$ cat src/rtl/axis_store_memory.sv
// Word store fed by an AXI-Stream slave; replays the stored batch in write order on an
// AXI-Stream master when rd_start is pulsed, then empties itself for the next batch.
module axis_store_memory #(
    parameter int unsigned DATA_WIDTH = 32,
    parameter int unsigned ADDR_WIDTH = 4
) (
    input  logic                    s01_axis_aclk,
    input  logic                    s01_axis_aresetn,
    input  logic [DATA_WIDTH-1:0]   s01_axis_tdata,
    input  logic [DATA_WIDTH/8-1:0] s01_axis_tstrb,
    input  logic                    s01_axis_tvalid,
    input  logic                    s01_axis_tlast,
    output logic                    s01_axis_tready,
    input  logic                    m01_axis_tready,
    output logic [DATA_WIDTH-1:0]   m01_axis_tdata,
    output logic [DATA_WIDTH/8-1:0] m01_axis_tstrb,
    output logic                    m01_axis_tvalid,
    output logic                    m01_axis_tlast,
    input  logic                    rd_start,
    output logic [ADDR_WIDTH:0]     wr_count,
    output logic                    full,
    output logic                    busy
);

    localparam int unsigned Depth = 2 ** ADDR_WIDTH;
    localparam int unsigned StrbWidth = DATA_WIDTH / 8;
    localparam logic [ADDR_WIDTH:0] DepthCount = {1'b1, {ADDR_WIDTH{1'b0}}};
    localparam logic [ADDR_WIDTH:0] OneCount = {{ADDR_WIDTH{1'b0}}, 1'b1};

    typedef enum logic [0:0] {StIdle, StRead} state_e;

    state_e                 state_q, state_d;
    logic [ADDR_WIDTH-1:0]  wr_ptr_q, wr_ptr_d;
    logic [ADDR_WIDTH-1:0]  rd_ptr_q, rd_ptr_d;
    logic [ADDR_WIDTH:0]    wr_count_q, wr_count_d;
    logic [DATA_WIDTH-1:0]  m_tdata_q, m_tdata_d;
    logic [StrbWidth-1:0]   m_tstrb_q, m_tstrb_d;
    logic                   m_tvalid_q, m_tvalid_d;
    logic                   m_tlast_q, m_tlast_d;
    // Keeps tready low while reset is held and for the first cycle after release.
    logic                   ready_en_q;

    logic [DATA_WIDTH-1:0]  mem [Depth];
    logic [DATA_WIDTH-1:0]  wr_data_masked;
    logic                   wr_store;
    logic [ADDR_WIDTH:0]    count_after;
    logic [ADDR_WIDTH-1:0]  rd_ptr_next;

    // Unused by storage; tlast from upstream carries no meaning here.
    logic unused_tlast;
    assign unused_tlast = s01_axis_tlast;

    assign full            = (wr_count_q == DepthCount);
    assign busy            = (state_q == StRead);
    assign s01_axis_tready = ready_en_q && (state_q == StIdle) && !full;
    assign wr_store        = s01_axis_tvalid && s01_axis_tready && (|s01_axis_tstrb);
    assign count_after     = wr_count_q + {{ADDR_WIDTH{1'b0}}, wr_store};
    assign rd_ptr_next     = rd_ptr_q + 1'b1;

    assign wr_count        = wr_count_q;
    assign m01_axis_tdata  = m_tdata_q;
    assign m01_axis_tstrb  = m_tstrb_q;
    assign m01_axis_tvalid = m_tvalid_q;
    assign m01_axis_tlast  = m_tlast_q;

    // Zero every byte whose strobe is clear.
    always_comb begin
        wr_data_masked = '0;
        for (int i = 0; i < StrbWidth; i++) begin
            if (s01_axis_tstrb[i]) begin
                wr_data_masked[i*8 +: 8] = s01_axis_tdata[i*8 +: 8];
            end
        end
    end

    // Storage array; deliberately not reset.
    always_ff @(posedge s01_axis_aclk) begin
        if (wr_store) begin
            mem[wr_ptr_q] <= wr_data_masked;
        end
    end

    // Next-state logic for write pointer/count, replay pointer and master output registers.
    always_comb begin
        state_d    = state_q;
        wr_ptr_d   = wr_ptr_q;
        rd_ptr_d   = rd_ptr_q;
        wr_count_d = wr_count_q;
        m_tdata_d  = m_tdata_q;
        m_tstrb_d  = m_tstrb_q;
        m_tvalid_d = m_tvalid_q;
        m_tlast_d  = m_tlast_q;
        unique case (state_q)
            StIdle: begin
                if (wr_store) begin
                    wr_ptr_d   = wr_ptr_q + 1'b1;
                    wr_count_d = count_after;
                end
                if (rd_start && (count_after != '0)) begin
                    state_d    = StRead;
                    rd_ptr_d   = '0;
                    // A word written this very cycle to slot 0 is not yet in the array.
                    m_tdata_d  = (wr_store && (wr_ptr_q == '0)) ? wr_data_masked : mem[0];
                    m_tvalid_d = 1'b1;
                    m_tstrb_d  = '1;
                    m_tlast_d  = (count_after == OneCount);
                end
            end
            StRead: begin
                if (m01_axis_tready && m_tvalid_q) begin
                    if (m_tlast_q) begin
                        state_d    = StIdle;
                        wr_ptr_d   = '0;
                        rd_ptr_d   = '0;
                        wr_count_d = '0;
                        m_tdata_d  = '0;
                        m_tstrb_d  = '0;
                        m_tvalid_d = 1'b0;
                        m_tlast_d  = 1'b0;
                    end else begin
                        rd_ptr_d  = rd_ptr_next;
                        m_tdata_d = mem[rd_ptr_next];
                        m_tlast_d = ({1'b0, rd_ptr_next} == (wr_count_q - 1'b1));
                    end
                end
            end
            default: state_d = StIdle;
        endcase
    end

    // State and output registers; async reset aborts any replay in progress.
    always_ff @(posedge s01_axis_aclk or negedge s01_axis_aresetn) begin
        if (!s01_axis_aresetn) begin
            state_q    <= StIdle;
            wr_ptr_q   <= '0;
            rd_ptr_q   <= '0;
            wr_count_q <= '0;
            m_tdata_q  <= '0;
            m_tstrb_q  <= '0;
            m_tvalid_q <= 1'b0;
            m_tlast_q  <= 1'b0;
            ready_en_q <= 1'b0;
        end else begin
            state_q    <= state_d;
            wr_ptr_q   <= wr_ptr_d;
            rd_ptr_q   <= rd_ptr_d;
            wr_count_q <= wr_count_d;
            m_tdata_q  <= m_tdata_d;
            m_tstrb_q  <= m_tstrb_d;
            m_tvalid_q <= m_tvalid_d;
            m_tlast_q  <= m_tlast_d;
            ready_en_q <= 1'b1;
        end
    end

endmodule

$ cat config.mk
export PLATFORM = ihp-sg13g2
export DESIGN_NAME = axis_store_memory
export DESIGN_NICKNAME = d
export VERILOG_FILES = /design/src/rtl/axis_store_memory.sv
export SDC_FILE = /design/constraint.sdc
export NUM_CORES = 1
export LEC_CHECK = 0
export ABC_AREA = 1
export ABC_CLOCK_PERIOD_IN_PS = 2100
export BUFFER_PORTS_ARGS = -buffer_cell sg13g2_buf_2
export CAP_MARGIN = 30
export CELL_PAD_IN_SITES_DETAIL_PLACEMENT = 1
export CELL_PAD_IN_SITES_GLOBAL_PLACEMENT = 2
export CORE_MARGIN = 20
export CORE_UTILIZATION = 40
export DETAILED_ROUTE_END_ITERATION = 10
export GPL_TIMING_DRIVEN = 0
export HOLD_SLACK_MARGIN = 0.12
export PLACE_DENSITY_LB_ADDON = 0.05
export SYNTH_ARGS = -nofsm -noshare
export SYNTH_HDL_FRONTEND = slang
export SYNTH_SLANG_ARGS = --single-unit
$ cat constraint.sdc
create_clock -name s01_axis_aclk -period 2.1 [get_ports s01_axis_aclk]
set_input_delay 0.105 -clock s01_axis_aclk [delete_from_list [all_inputs] [get_ports s01_axis_aclk]]
set_output_delay 0.105 -clock s01_axis_aclk [all_outputs]
set_load 0.005 [all_outputs]
## Yosys cells after proc, flatten, opt, wreduce, memory -nomap -nowiden

Memories as Yosys holds them, arrays and structs flattened.
Index checks and enable logic that the tools add are counted.

| word-level totals | value |
|---|---|
| memory bits (writable) | 512 |
| output and inout port bits | 46 |
| memories kept | 1 |
| logic and storage cells | 73 |
| flip-flop bits (word level) | 53 |

| cells by class | value |
|---|---|
| equality and inequality tests | 7 |
| add/sub/neg operators | 4 |
| reduce and logical (&&, ||, !) cells | 14 |
| mux-type cells | 37 |
| bitwise gates (word level) | 1 |

Memory list:

| memory | depth | width | read ports | clocked after Yosys merged registers in | wr ports | RTL line | RTL |
|---|---|---|---|---|---|---|---|
| mem | 16 | 32 | 2 | 0 | 1 | 43 | `logic [DATA_WIDTH-1:0] mem [Depth];` |

Operator list:

| operator | number |
|---|---|
| $mux W32 | 4 |
| $pmux W32 S2 | 1 |
| $mux W8 | 4 |
| $mux W4 | 7 |
| $pmux W4 S2 | 3 |
| $mux W5 | 3 |
| $mux W1 | 11 |
| $pmux W5 S2 | 1 |
| $add A4 B1 Y4 const B | 2 |
| $logic_and A1 B1 Y1 | 7 |
| $ne A2 B1 Y1 const B | 3 |
| $pmux W1 S2 | 3 |
| $reduce_and A3 Y1 | 2 |
| $add A5 B1 Y5 | 1 |
| $eq A4 B5 Y1 | 1 |
| $eq A5 B1 Y1 const B | 1 |
| $eq A5 B5 Y1 const B | 1 |
| $reduce_bool A5 Y1 | 1 |
| $sub A5 B1 Y5 const B | 1 |
| $logic_not A4 Y1 | 1 |
| $reduce_or A4 Y1 | 1 |
| $ne A2 B2 Y1 const B | 1 |
| $reduce_and A2 Y1 | 1 |
| $logic_not A1 Y1 | 1 |
| $not A1 Y1 | 1 |

## Depth between registers and ports, before layout

Gate-level depths: netlist of run 1.

| depth | value |
|---|---|
| depth after elaboration | 10 |
| gate-level depth with buffers | 17 |
| gate-level depth less buffers | 12 |

## Worst setup path after synthesis of run 1

OpenSTA, ideal clock, no wires.

| timing path | value |
|---|---|
| path type | register to register |
| from | reg wr_count_q[1], in the netlist wr_count[1] |
| to | reg m_tdata_q[26], in the netlist m01_axis_tdata[26] |
| data required time | 1.982 ns |
| path slack | 0.535 ns |
| stages on the path, launching flop included | 17 |
| buffers on the path | 5 |
| arrival | 1.446 ns |
| cell sequence | dfrbpq_1 buf_8 nor2_2 nand4_1 nand3_1 buf_4 nor3_2 nand3_1 a21oi_2 nand3_1 nand2_2 buf_8 nand2_2 buf_16 buf_16 nand2_2 nand2_2 |

| between the ends | value |
|---|---|
| word-level cells in the longest chain between the ends | 10 |

Ends and longest elaborated chain:

| what | RTL line | RTL |
|---|---|---|
| start, declared | 35 | `logic [ADDR_WIDTH:0] wr_count_q, wr_count_d;` |
| start signal, assigned | 147 | `wr_count_q <= wr_count_d;` |
| $eq A5 B5 Y1 | 53 | `assign full = (wr_count_q == DepthCount);` |
| $logic_not A1 Y1 | 55 | `assign s01_axis_tready = ready_en_q && (state_q == StIdle) && !full;` |
| $logic_and A1 B1 Y1 | 55 |  |
| $logic_and A1 B1 Y1 (2 in a row) | 56 | `assign wr_store = s01_axis_tvalid && s01_axis_tready && (\|s01_axis_tstrb);` |
| $add A5 B1 Y5 | 57 | `assign count_after = wr_count_q + {{ADDR_WIDTH{1'b0}}, wr_store};` |
| $reduce_bool A5 Y1 | 99 | `if (rd_start && (count_after != '0)) begin` |
| $logic_and A1 B1 Y1 | 99 |  |
| $ne A2 B1 Y1 (no line) | n/a |  |
| $reduce_and A2 Y1 (no line) | n/a |  |
| end signal, assigned | 148 | `m_tdata_q <= m_tdata_d;` |
| end, declared | 36 | `logic [DATA_WIDTH-1:0] m_tdata_q, m_tdata_d;` |

Parallel ways exist; a longest one is shown, timed or not. The select of a mux whose other input is x is not followed.
A chain may end at the register's enable or synchronous reset.

## Final worst setup path of run 1

| timing path | value |
|---|---|
| from | in s01_axis_tstrb[1] |
| to | mem mem[7][17] |

| between the ends | value |
|---|---|
| word-level cells in the longest chain between the ends | 4 |

Ends and longest elaborated chain:

| what | RTL line | RTL |
|---|---|---|
| start, declared | 10 | `input logic [DATA_WIDTH/8-1:0] s01_axis_tstrb,` |
| $reduce_or A4 Y1 | 56 |  |
| $logic_and A1 B1 Y1 | 56 |  |
| $mux W1 | 78 | `if (wr_store) begin` |
| $mux W1 (not written as such) | 79 | `mem[wr_ptr_q] <= wr_data_masked;` |
| end, declared | 43 |  |

Every way passes these cells.

==> results of run 1 <==
==> power groups by stage <==
stage	logic [mW]	clock network [mW]	registers, mW
after floorplan	4.16	0	18.8
after global placement	7.41	0	19.0
after detailed placement	8.42	0	19.1
after CTS	9.38	10.3	19.0
after global routing	10.6	10.7	19.2
final	9.87	10.3	19.0
==> registers in the layout, summed over array words and instances, names as in the netlist <==
signal,cells
rd_ptr_q,4
busy,1
m01_axis_tdata,32
wr_count,5
m01_axis_tlast,1
ready_en_q,1
wr_ptr_q,4
mem,512
m01_axis_tstrb,1
==> layout by cell type (no fill, tap or decap), types with 2 or more instances in the layout <==
master and count:
buf_2 264, nor3_1 3, buf_8 64, buf_1 245, nor2b_1 4, nand3_1 143
a21oi_2 2, nor3_2 5, xnor2_1 5, inv_2 5, nand4_1 29, nand2_2 73
buf_4 67, a21o_1 5, antennanp 2, dlygate4sd3_1 3, dfrbpq_1 561, o21ai_1 548
a221oi_1 2, nor2_1 12, a21oi_1 33, a22oi_1 232, nand2b_1 2, nor2_2 6
buf_16 104, and2_1 24, nand2_1 710, inv_1 20, tiehi 513
==> worst min-delay path by stage <==
stage	end	start	slack, ns
CTS	mem[14][12]	s01_axis_tdata[12]	0.12
detailed placement	mem[11][2]	mem[11][2]	0.28
global route	mem[1][20]	s01_axis_tdata[20]	0.13
floorplan	busy	s01_axis_aresetn	0.20
finish	m01_axis_tdata[29]	s01_axis_aresetn	0.19
global placement	mem[14][0]	mem[14][0]	0.28
==> logic make-up after synthesis <==
| logic type | share of synthesized area |
|---|---|
| simple gates | 0.1741 |
| other cells | 0.0001568 |
| flops | 0.5938 |
| buf+inv | 0.05966 |
| compound gates | 0.1708 |
| xor+xnor | 0.001568 |
==> metal layers <==
metal / up-vias / GRT usage / wire length, um
Metal3: 765 / 0.2450 / 75940
Metal4: 24 / 0.01160 / 8572
Metal5: - / 0.0004963 / 295
Metal2: 11620 / 0.3450 / 81220
Metal1: 11200 / - / -
==> Yosys cell counts, types with 10 or more instances <==
cell type  count
a21oi_1       34
nand4_1       29
inv_1         23
and2_1        24
buf_1        182
nor2_1        16
a22oi_1      232
o21ai_1      548
buf_8         10
nand3_1      143
buf_2         89
dfrbpq_1     561
nand2_1      720
nand2_2       63
==> what timing repair did <==
action                     4_1_cts  5_1_grt
setup buffers                   22        6
setup endpoints to repair      406      374
pin swaps                       21       18
hold endpoints to repair         6        0
hold buffers                     3        0
resized for setup              266      133
==> through the flow <==
step	util	total power [mW]
floorplan	-	22.92
global placement	0.4439	26.44
detailed placement	0.4596	27.54
CTS	0.5097	38.67
global route	0.5152	40.41
finish	0.5153	39.22
==> worst register-to-register path: cells and delay by family (launching register included) <==
| family | cells | stage delay, ns |
|---|---|---|
| AO/OA/AOI/OAI | 1 | 0.11 |
| buffers and inverters | 9 | 1.18 |
| flip-flops | 1 | 0.19 |
| AND/OR/NAND/NOR | 5 | 0.43 |
==> layout make-up <==
class | instances | area, um2
Buffer | 289 | 3083
Multi-Input combinational cell | 1841 | 16120
Sequential cell | 561 | 27480
Antenna cell | 2 | 10.89
Inverter | 25 | 150.6
Clock buffer | 98 | 4445
Clock inverter | 1 | 5.443
Timing Repair Buffer | 360 | 3894
Fill cell | 7576 | 55410
Tie cell | 513 | 3723
==> impl_results.md, run 1 <==
- GRT Util Overall: 0.1480
- Place WS: -1.426 ns
- Largest area contributor in the netlist: dfrbpq_1
- Setup crit end kind: flop
- Clk_skew: 0.01356 ns
- Routed WL per cell: 44.99 um
- Crit-path cells: buf_8 > buf_2 > nor2_1 > a21oi_1 > nand3_1 > buf_4 > buf_2 > buf_2 > nor3_2 > buf_8 > nand2_1 > buf_2 > buf_2 > buf_2 > buf_1 > o21ai_1
- Area delta synth->final: 27.27%
- Max-cap violations: 0
- Final setup TNS: 0 ns
- Layout Cells excl Fill: about 3700
- Worst Path Buf+Inv: 10
- Sw frac: 0.2789
- Clock Pin Slew Worst Setup and Hold Paths: 0.03 ns
- First-pass DRT Iterations: 5
- Global-route wire length before repair: 226600 um
- Yosys warnings: 1
- Library cells used by synthesis: 30
- DRT iter0 DRCs: 1755
- Violated checks: max-fanout violations
- CP Launch Type: input port
- Design area: approximately 0.059 mm2
- Leak: between 3000 and 4000 nW
- Vias in the first global route: 24070
- Cell count after synthesis: 2718
- Die height: 380.2 um
- Internal: 28.28 mW
- CTS tree: built
- Psw: 10.94 mW
- Critical Path AT: 2.28 ns
- Max frequency: 479.9 MHz
- Period utilization: 0.9923
- Reg power frac: 0.486
- Crit-path leading delay family: buffers and inverters
- Status: finished with violations
- Setup violators final: 0
- Final WS setup: 0.01619 ns
- Worst skew pair latency: 0.35 ns
- Residual DRC count: 0
- Number of register bits inferred by synthesis: 561
- Worst reg-to-reg setup slack: 0.07 ns
- Logic pwr share: 0.252
- Initial antenna violation count: 0
- CTS sink cnt: 561
- Detailed placement HPWL: 132900 um
- Worst r2r path cells: 15
- Post-Place Cell Area: 0.05255 mm2
- Critical Path Sink: mem[7][17]
- RSZ-0062 raised after global routing: yes
- Cell Pwr Density: 665.6 mW/mm2
- Final Max Slew Viols: 0
- Worst R2R End: mem[7][17]
- Slowest-stage cell, CP: a21oi_1
- FF-to-FF Start: wr_count[1]
- CTS Buf Count: 88
- Min Tclk post-route: 2.084 ns
- Crit. Startpoint: s01_axis_tstrb[1]
- WS Path Type: input port to flop
- Longest Clk Path Bufs: 3
- Die W: approximately 380 um
- Worst hold slack: roughly 0.19 ns
- Max-fanout violation count: 1
- VDD IR max: 19.91 mV
- H-Tree Depth: 4
- Post-DRT Antenna Nets: 0
- Share of layout cells above drive strength 1: 0.1605
- Req. time, crit path: approximately 2.3 ns
- I/O pins: 88
- Worst Path Max Fanout: 8
- Mean post-synth cell area: 17.03 um2
- Seq/Total Area, Yosys: 0.5938
- FP Rows: 89
- Clock share of power: 0.263
- Total grt overflow: 0
- Placed cell count: approximately 3600
- Crit. path cell count: 16
- Post-DR vias/cell: 6.396
- Tap Cells: 0
- Slew margin rel.: 0.8094
- Final hold violation count: 0
- Largest cells by area after synthesis: dfrbpq_1, nand2_1, o21ai_1, a22oi_1, buf_1
- Starting density of the core: 0.4049
- Core Region: 0.1143 mm2
- Largest stage delay on the critical path: 0.23 ns
- Worst Tran Pin Value: roughly 0.48 ns
- Top cell type's share of synthesized area: 0.5938
- Root Buffer: buf_16
- Most used cell, CP: buf_2
- Die area: 0.1445 mm2
- Mapped cell area: approximately 0.046 mm2
- Nets@finish: 3721
- Top FF cell, synth: dfrbpq_1
- Gpl congestion: between 0.4 and 0.5
- Largest net degree at the start of global routing: 17
- Buffers on Ports: 82
- Via Count: 23600
- Final WL: 166000 um
- HP Class: input port to async pin
Power figures use the tool's default switching activity.
==> run 2, diff against run 1 <==
==> constraint.sdc (replaced) <==
create_clock -name s01_axis_aclk -period 2.1 [get_ports s01_axis_aclk]
set_input_delay 0.21 -clock s01_axis_aclk [delete_from_list [all_inputs] [get_ports s01_axis_aclk]]
set_output_delay 0.21 -clock s01_axis_aclk [all_outputs]
set_load 0.005 [all_outputs]
==> run 2 against run 1 <==
  * Register-to-register slack about the same
  * Cell count hardly changed
  * The flow still finishes with violations (max-fanout violations)
  * Clock skew up 0.0027 ns
==> impl_results.md, run 2 (synthesis results as in run 1) <==
- Status: finished with violations
- Violated checks: max-fanout violations
- Most frequent cells in the layout: nand2_1, dfrbpq_1, o21ai_1, tiehi, buf_2
- Total grt overflow: 0
- Global-route wire length before repair: 226600 um
- Clock Pin Slew Worst Setup and Hold Paths: 0.03 ns
- Cell Pwr Density: between 600 and 700 mW/mm2
- Layout Utilization: 0.5153
- FF-to-FF Start: wr_count[1]
- Residual DRC count: 0
- Via Count: 23660
- Psw: 10.94 mW
- Most used cell, CP: buf_2
- Clk_skew: about 0.016 ns
- Placed cell count: 3559
- Area delta synth->final: 27.27%
- Slowest-stage cell, CP: dfrbpq_1
- Worst r2r path cells: 16
- Max frequency: 494.6 MHz
- Crit-path leading delay family: buffers and inverters
- Largest stage delay on the critical path: 0.19 ns
- Die height: 380.2 um
- Share of layout cells above drive strength 1: 0.1605
- Max-cap violations: 0
- Leak: 3496 nW
- Slew margin rel.: 0.8080
- Period utilization: 0.9628
- Biggest register: mem
- Final Max Slew Viols: 0
- Die W: about 380 um
- FF+latch area: 0.02748 mm2
- Final hold violation count: 0
- Max-fanout violation count: 1
- WL Metal3: 75870 um
- Post-DRT Antenna Nets: 0
- Root Buffer: buf_16
- Reg power frac: 0.485
- I/O pins: 88
- Largest net degree at the start of global routing: 17
- Max reg flops: between 500 and 600
- Commonest non-fill, non-tap cell in the layout: nand2_1
- Clock share of power: 0.263
- Worst R2R End: mem[7][17]
- Longest Clk Path Bufs: 3
- Worst Path Buf+Inv: 9
- CTS sink cnt: 561
- Worst Hold Depth: 4
- Worst Tran Pin Value: 0.4813 ns
- Routed WL per cell: 44.98 um
- Crit-path cells: buf_8 > nor2_2 > nand4_1 > nand3_1 > buf_4 > buf_2 > buf_4 > nor3_2 > buf_8 > nand2_1 > buf_2 > buf_2 > buf_2 > buf_1 > nand2_1 > o21ai_1
- Worst skew pair latency: 0.35 ns
- Nets@finish: 3722
- Setup violators final: 0
- Starting density of the core: 0.4049
- Die area: 0.1445 mm2
- Worst reg-to-reg setup slack: 0.08 ns
- Gpl congestion: 0.4749
- Min Tclk post-route: between 2 and 2.5 ns
- GRT Util Overall: 0.1480
- RSZ-0062 raised after global routing: yes
- Detailed placement HPWL: 132900 um
- CP Launch Type: flop
- Initial antenna violation count: 0
- CTS Buf Count: 88
- Buffers on Ports: 82
- CTS tree: built
- Req. time, crit path: 2.30 ns
- FP Rows: 89
- WL Metal2: 81250 um
- Critical Path AT: 2.22 ns
- Metal4 routed WL: 8547 um
- Tap Cells: 0
- DRT iter0 DRCs: about 1800
- Internal: 28.29 mW
- Setup crit end kind: flop
- H-Tree Depth: 4
- Sw frac: 0.2789
- Fill count: 7577
- Logic pwr share: 0.252
- Hold Path End: mem[1][16]
- Vias in the first global route: approximately 24000
- First-pass DRT Iterations: 5
- VDD IR max: 20.01 mV
- Beginning of the worst hold path: s01_axis_tdata[16]
- Area of the multi-input gates: 0.01614 mm2
- HP Class: input port to flop
- Layout Cells excl Fill: 3691
- Core Region: 0.1143 mm2
- Final WL: 166000 um
- Post-DR vias/cell: ~6.4
- WS Path Type: flop to flop
- Worst Path Max Fanout: 8
## run 2: layout make-up
class | count | area share
Antenna cell | 2 | 0.0001848
Buffer | 290 | 0.05251
Clock buffer | 98 | 0.07545
Clock inverter | 1 | 0.00009239
Inverter | 25 | 0.002556
Multi-Input combinational cell | 1841 | 0.2739
Sequential cell | 561 | 0.4665
Tie cell | 513 | 0.06319
Timing Repair Buffer | 360 | 0.06569
## run 2: routing by layer
metal,GRT usage,vias up,share of wire
Metal1,-,11200,-
Metal2,0.3457,11650,0.49
Metal3,0.2450,782,0.46
Metal4,0.01099,31,0.051
Metal5,0.0004963,-,0.0022
## run 2: worst max-delay path by stage
| stage | slack, ns | cells after the start | from | to |
|---|---|---|---|---|
| 2_1_floorplan | 0.53 | 16 | s01_axis_tstrb[1] | m01_axis_tdata[26] |
| 3_3_place_gp | -0.75 | 12 | rd_ptr_q[0] | m01_axis_tdata[0] |
| 3_5_place_dp | -1.43 | 15 | rd_ptr_q[0] | m01_axis_tdata[15] |
| 4_1_cts | 0.001 | 18 | rd_ptr_q[0] | m01_axis_tdata[30] |
| 5_1_grt | -0.02 | 15 | rd_ptr_q[0] | m01_axis_tdata[30] |
| 6_report | 0.08 | 16 | wr_count[1] | mem[7][17] |
## run 2: worst min-delay path: stages
cell and delay (ns):
buf_2 0.06, nand2_1 0.03, buf_1 0.18, o21ai_1 0.10
## run 2: repair_timing
action	4_1_cts	5_1_grt
setup buffers	24	6
hold endpoints to repair	1	0
hold buffers	1	0
gates resized for setup	261	135
pin swaps	20	17
gates cloned	0	0
setup endpoints to repair	416	374
## run 2: power groups by stage
stage	clock network (mW)	registers [mW]	logic (mW)
after floorplan	0	18.8	4.16
after global placement	0	19.0	7.41
after detailed placement	0	19.1	8.42
after CTS	10.3	19.0	9.38
after global routing	10.7	19.2	10.6
final	10.3	19.0	9.89
## run 2: per-stage QoR
stage,hold slack [ns],cell area [um2],setup TNS (ns),total power [mW],setup WS [ns]
CTS,0.2195,58260,0,38.67,0.0009566
finish,0.2747,58920,0,39.24,0.07804
detailed placement,0.2817,52550,-373.54,27.54,-1.426
global route,0.2350,58910,-0.01776,40.43,-0.01679
global placement,0.2773,50750,-36.36,26.44,-0.7460
floorplan,0.2658,50010,0,22.92,0.5276
==> run 3, diff against run 2 <==
--- a/config.mk
+++ b/config.mk
@@ -12,7 +12,7 @@
 export CELL_PAD_IN_SITES_DETAIL_PLACEMENT = 1
 export CELL_PAD_IN_SITES_GLOBAL_PLACEMENT = 2
 export CORE_MARGIN = 20
-export CORE_UTILIZATION = 40
+export CORE_UTILIZATION = 35
 export DETAILED_ROUTE_END_ITERATION = 10
 export GPL_TIMING_DRIVEN = 0
 export HOLD_SLACK_MARGIN = 0.12
==> run 3 against run 2 <==
  * The flow still finishes with violations (max-fanout violations)
  * Via count shrank 0.28%
  * Sequential share of layout area is essentially flat
  * Register-to-register slack is essentially flat
  * Die area grew 13%
  * Combinational power is essentially flat
  * Non-clock buffer count shrank 4
  * Global-route usage shrank 1.2 points
  * Sequential cell count is the same
  * Utilization shrank 6.4 points
  * Clock skew shrank 0.0033 ns
  * Sequential power is essentially flat
==> impl_results.md, run 3 (synthesis results as in run 1) <==
- GRT Util Overall: 0.1361
- Starting density of the core: 0.3548
- Leak: 4526 nW
- I/O pins: 88
- Largest stage delay on the critical path: 0.32 ns
- Share of layout cells above drive strength 1: 0.1582
- Final WL: 174000 um
- Cell Pwr Density: 670.1 mW/mm2
- Max-fanout violation count: 1
- DRT iter0 DRCs: between 1500 and 2000
- Final setup TNS: 0 ns
- Setup crit end kind: flop
- Period utilization: 0.9626
- Gpl congestion: roughly 0.48
- Most frequent cells in the layout: nand2_1, dfrbpq_1, o21ai_1, tiehi, buf_2
- WL Metal2: around 87000 um
- Routed WL per cell: 47.22 um
- Vias in the first global route: about 24000
- Via Count: between 20000 and 25000
- VDD IR max: between 30 and 40 mV
- CTS sink cnt: 561
- Global-route wire length before repair: 234700 um
- Max frequency: ~490 MHz
- Largest net degree at the start of global routing: 17
- Clk_skew: 0.01300 ns
- Residual DRC count: 0
- Max-cap violations: 0
- Post-DR vias/cell: about 6.4
- Violated checks: max-fanout violations
- Max reg flops: between 500 and 600
- Die height: 403.7 um
- Final hold violation count: 0
- Most used cell, CP: buf_8
- Core Region: between 0.1 and 0.15 mm2
- HP Class: input port to async pin
- Biggest register: mem
- Detailed placement HPWL: 139900 um
- Design area: 0.05891 mm2
- WS Path Type: flop to flop
- Slew margin rel.: 0.8181
- Nets@finish: 3718
- H-Tree Depth: 4
- Area delta synth->final: 27.26%
- Final Max Slew Viols: 0
- Worst Path Max Fanout: 8
- RSZ-0062 raised after global routing: yes
- Die area: 0.1630 mm2
- Worst skew pair latency: 0.35 ns
- Status: finished with violations
- Total grt overflow: 0
- FP Rows: 95
- Root Buffer: buf_16
- WL Metal3: roughly 80000 um
- Slowest-stage cell, CP: nand4_1
- Req. time, crit path: about 2.3 ns
- Setup violators final: 0
- Critical Path AT: roughly 2.3 ns
- CTS Buf Count: 88
- Commonest non-fill, non-tap cell in the layout: nand2_1
- Tap Cells: 0
- Ant diodes: 0
- Initial antenna violation count: 0
- Fill count: 8788
- Metal4 routed WL: slightly above 7000 um
- Longest Clk Path Bufs: 3
- Crit-path cells: buf_8 > inv_1 > nor2_2 > buf_8 > buf_8 > buf_8 > buf_4 > buf_8 > buf_4 > buf_8 > nand2_1 > nand4_1 > nand3_1 > nand3_1 > nand2_2 > nand2_2
- Die W: 403.7 um
- CP Launch Type: flop
- Post-DRT Antenna Nets: 0
- Worst Tran Pin Value: 0.4561 ns
- Min Tclk post-route: 2.022 ns
- CTS tree: built
- Buffers on Ports: just over 80
- First-pass DRT Iterations: 7
- Post-Place Cell Area: 0.05255 mm2
- Clock Pin Slew Worst Setup and Hold Paths: 0.03 ns
[run 3: layout make-up]
cell class	count	area, um2	area share
Buffer	288	3061	0.05196
Clock buffer	98	4445	0.07546
Clock inverter	1	5.443	0.00009240
Inverter	25	150.6	0.002556
Multi-Input combinational cell	1841	16100	0.2733
Sequential cell	561	27490	0.4666
Tie cell	513	3723	0.06320
Timing Repair Buffer	358	3934	0.06677
[run 3: timing repair]
item                       CTS  global route
hold endpoints to repair     1             0
hold buffers                 1             0
pin swaps                   23            31
setup endpoints to repair  463           386
resized for setup          281           117
setup buffers               17            11
[run 3: per-layer routing]
metal	GRT usage	vias to the layer above	share of wire
Metal2	0.3210	11610	0.50
Metal4	0.006626	34	0.041
Metal5	0.0004756	-	0.0036
Metal1	-	11200	-
Metal3	0.2256	756	0.46
[run 3: power breakdown]
| group | total, mW | internal [mW] | switching [mW] |
|---|---|---|---|
| clock | 10.3 | 6.77 | 3.53 |
| sequential | 19.0 | 18.1 | 0.976 |
| combinational | 10.1 | 3.48 | 6.64 |
| total | 39.5 | 28.3 | 11.1 |
[run 3: worst max-delay path: cells and delay by family, from the launching register on]
family / cells / cell delay [ns]
buffers and inverters: 9 / 0.93
flip-flops: 1 / 0.18
AND/OR/NAND/NOR: 7 / 0.76
[run 3: through the flow]
step	std cells	worst slack, ns	power (mW)	util	hold WS [ns]
floorplan	3230	0.5276	22.92	-	0.2658
global placement	3312	-0.9014	26.68	0.3890	0.2774
detailed placement	3559	-1.514	27.77	0.4027	0.2812
CTS	3676	0.0003721	38.88	0.4466	0.2171
global route	3685	-0.01634	40.71	0.4515	0.2334
finish	3685	0.07848	39.48	0.4515	0.2760
[run 3: path summary, 6_finish.rpt]
kind	startpoint	cells after the start	slack [ns]	to
hold reg to reg	mem[13][18]	2	0.29	mem[13][18]
setup / recovery	rd_ptr_q[0]	16	0.08	m01_axis_tdata[28]
setup reg to reg	rd_ptr_q[0]	16	0.08	m01_axis_tdata[28]
hold / removal	s01_axis_aresetn	2	0.28	m01_axis_tdata[30]
min in group s01_axis_aclk	s01_axis_tdata[20]	4	0.29	mem[1][20]
max in group asynchronous	s01_axis_aresetn	5	1.02	m01_axis_tdata[3]
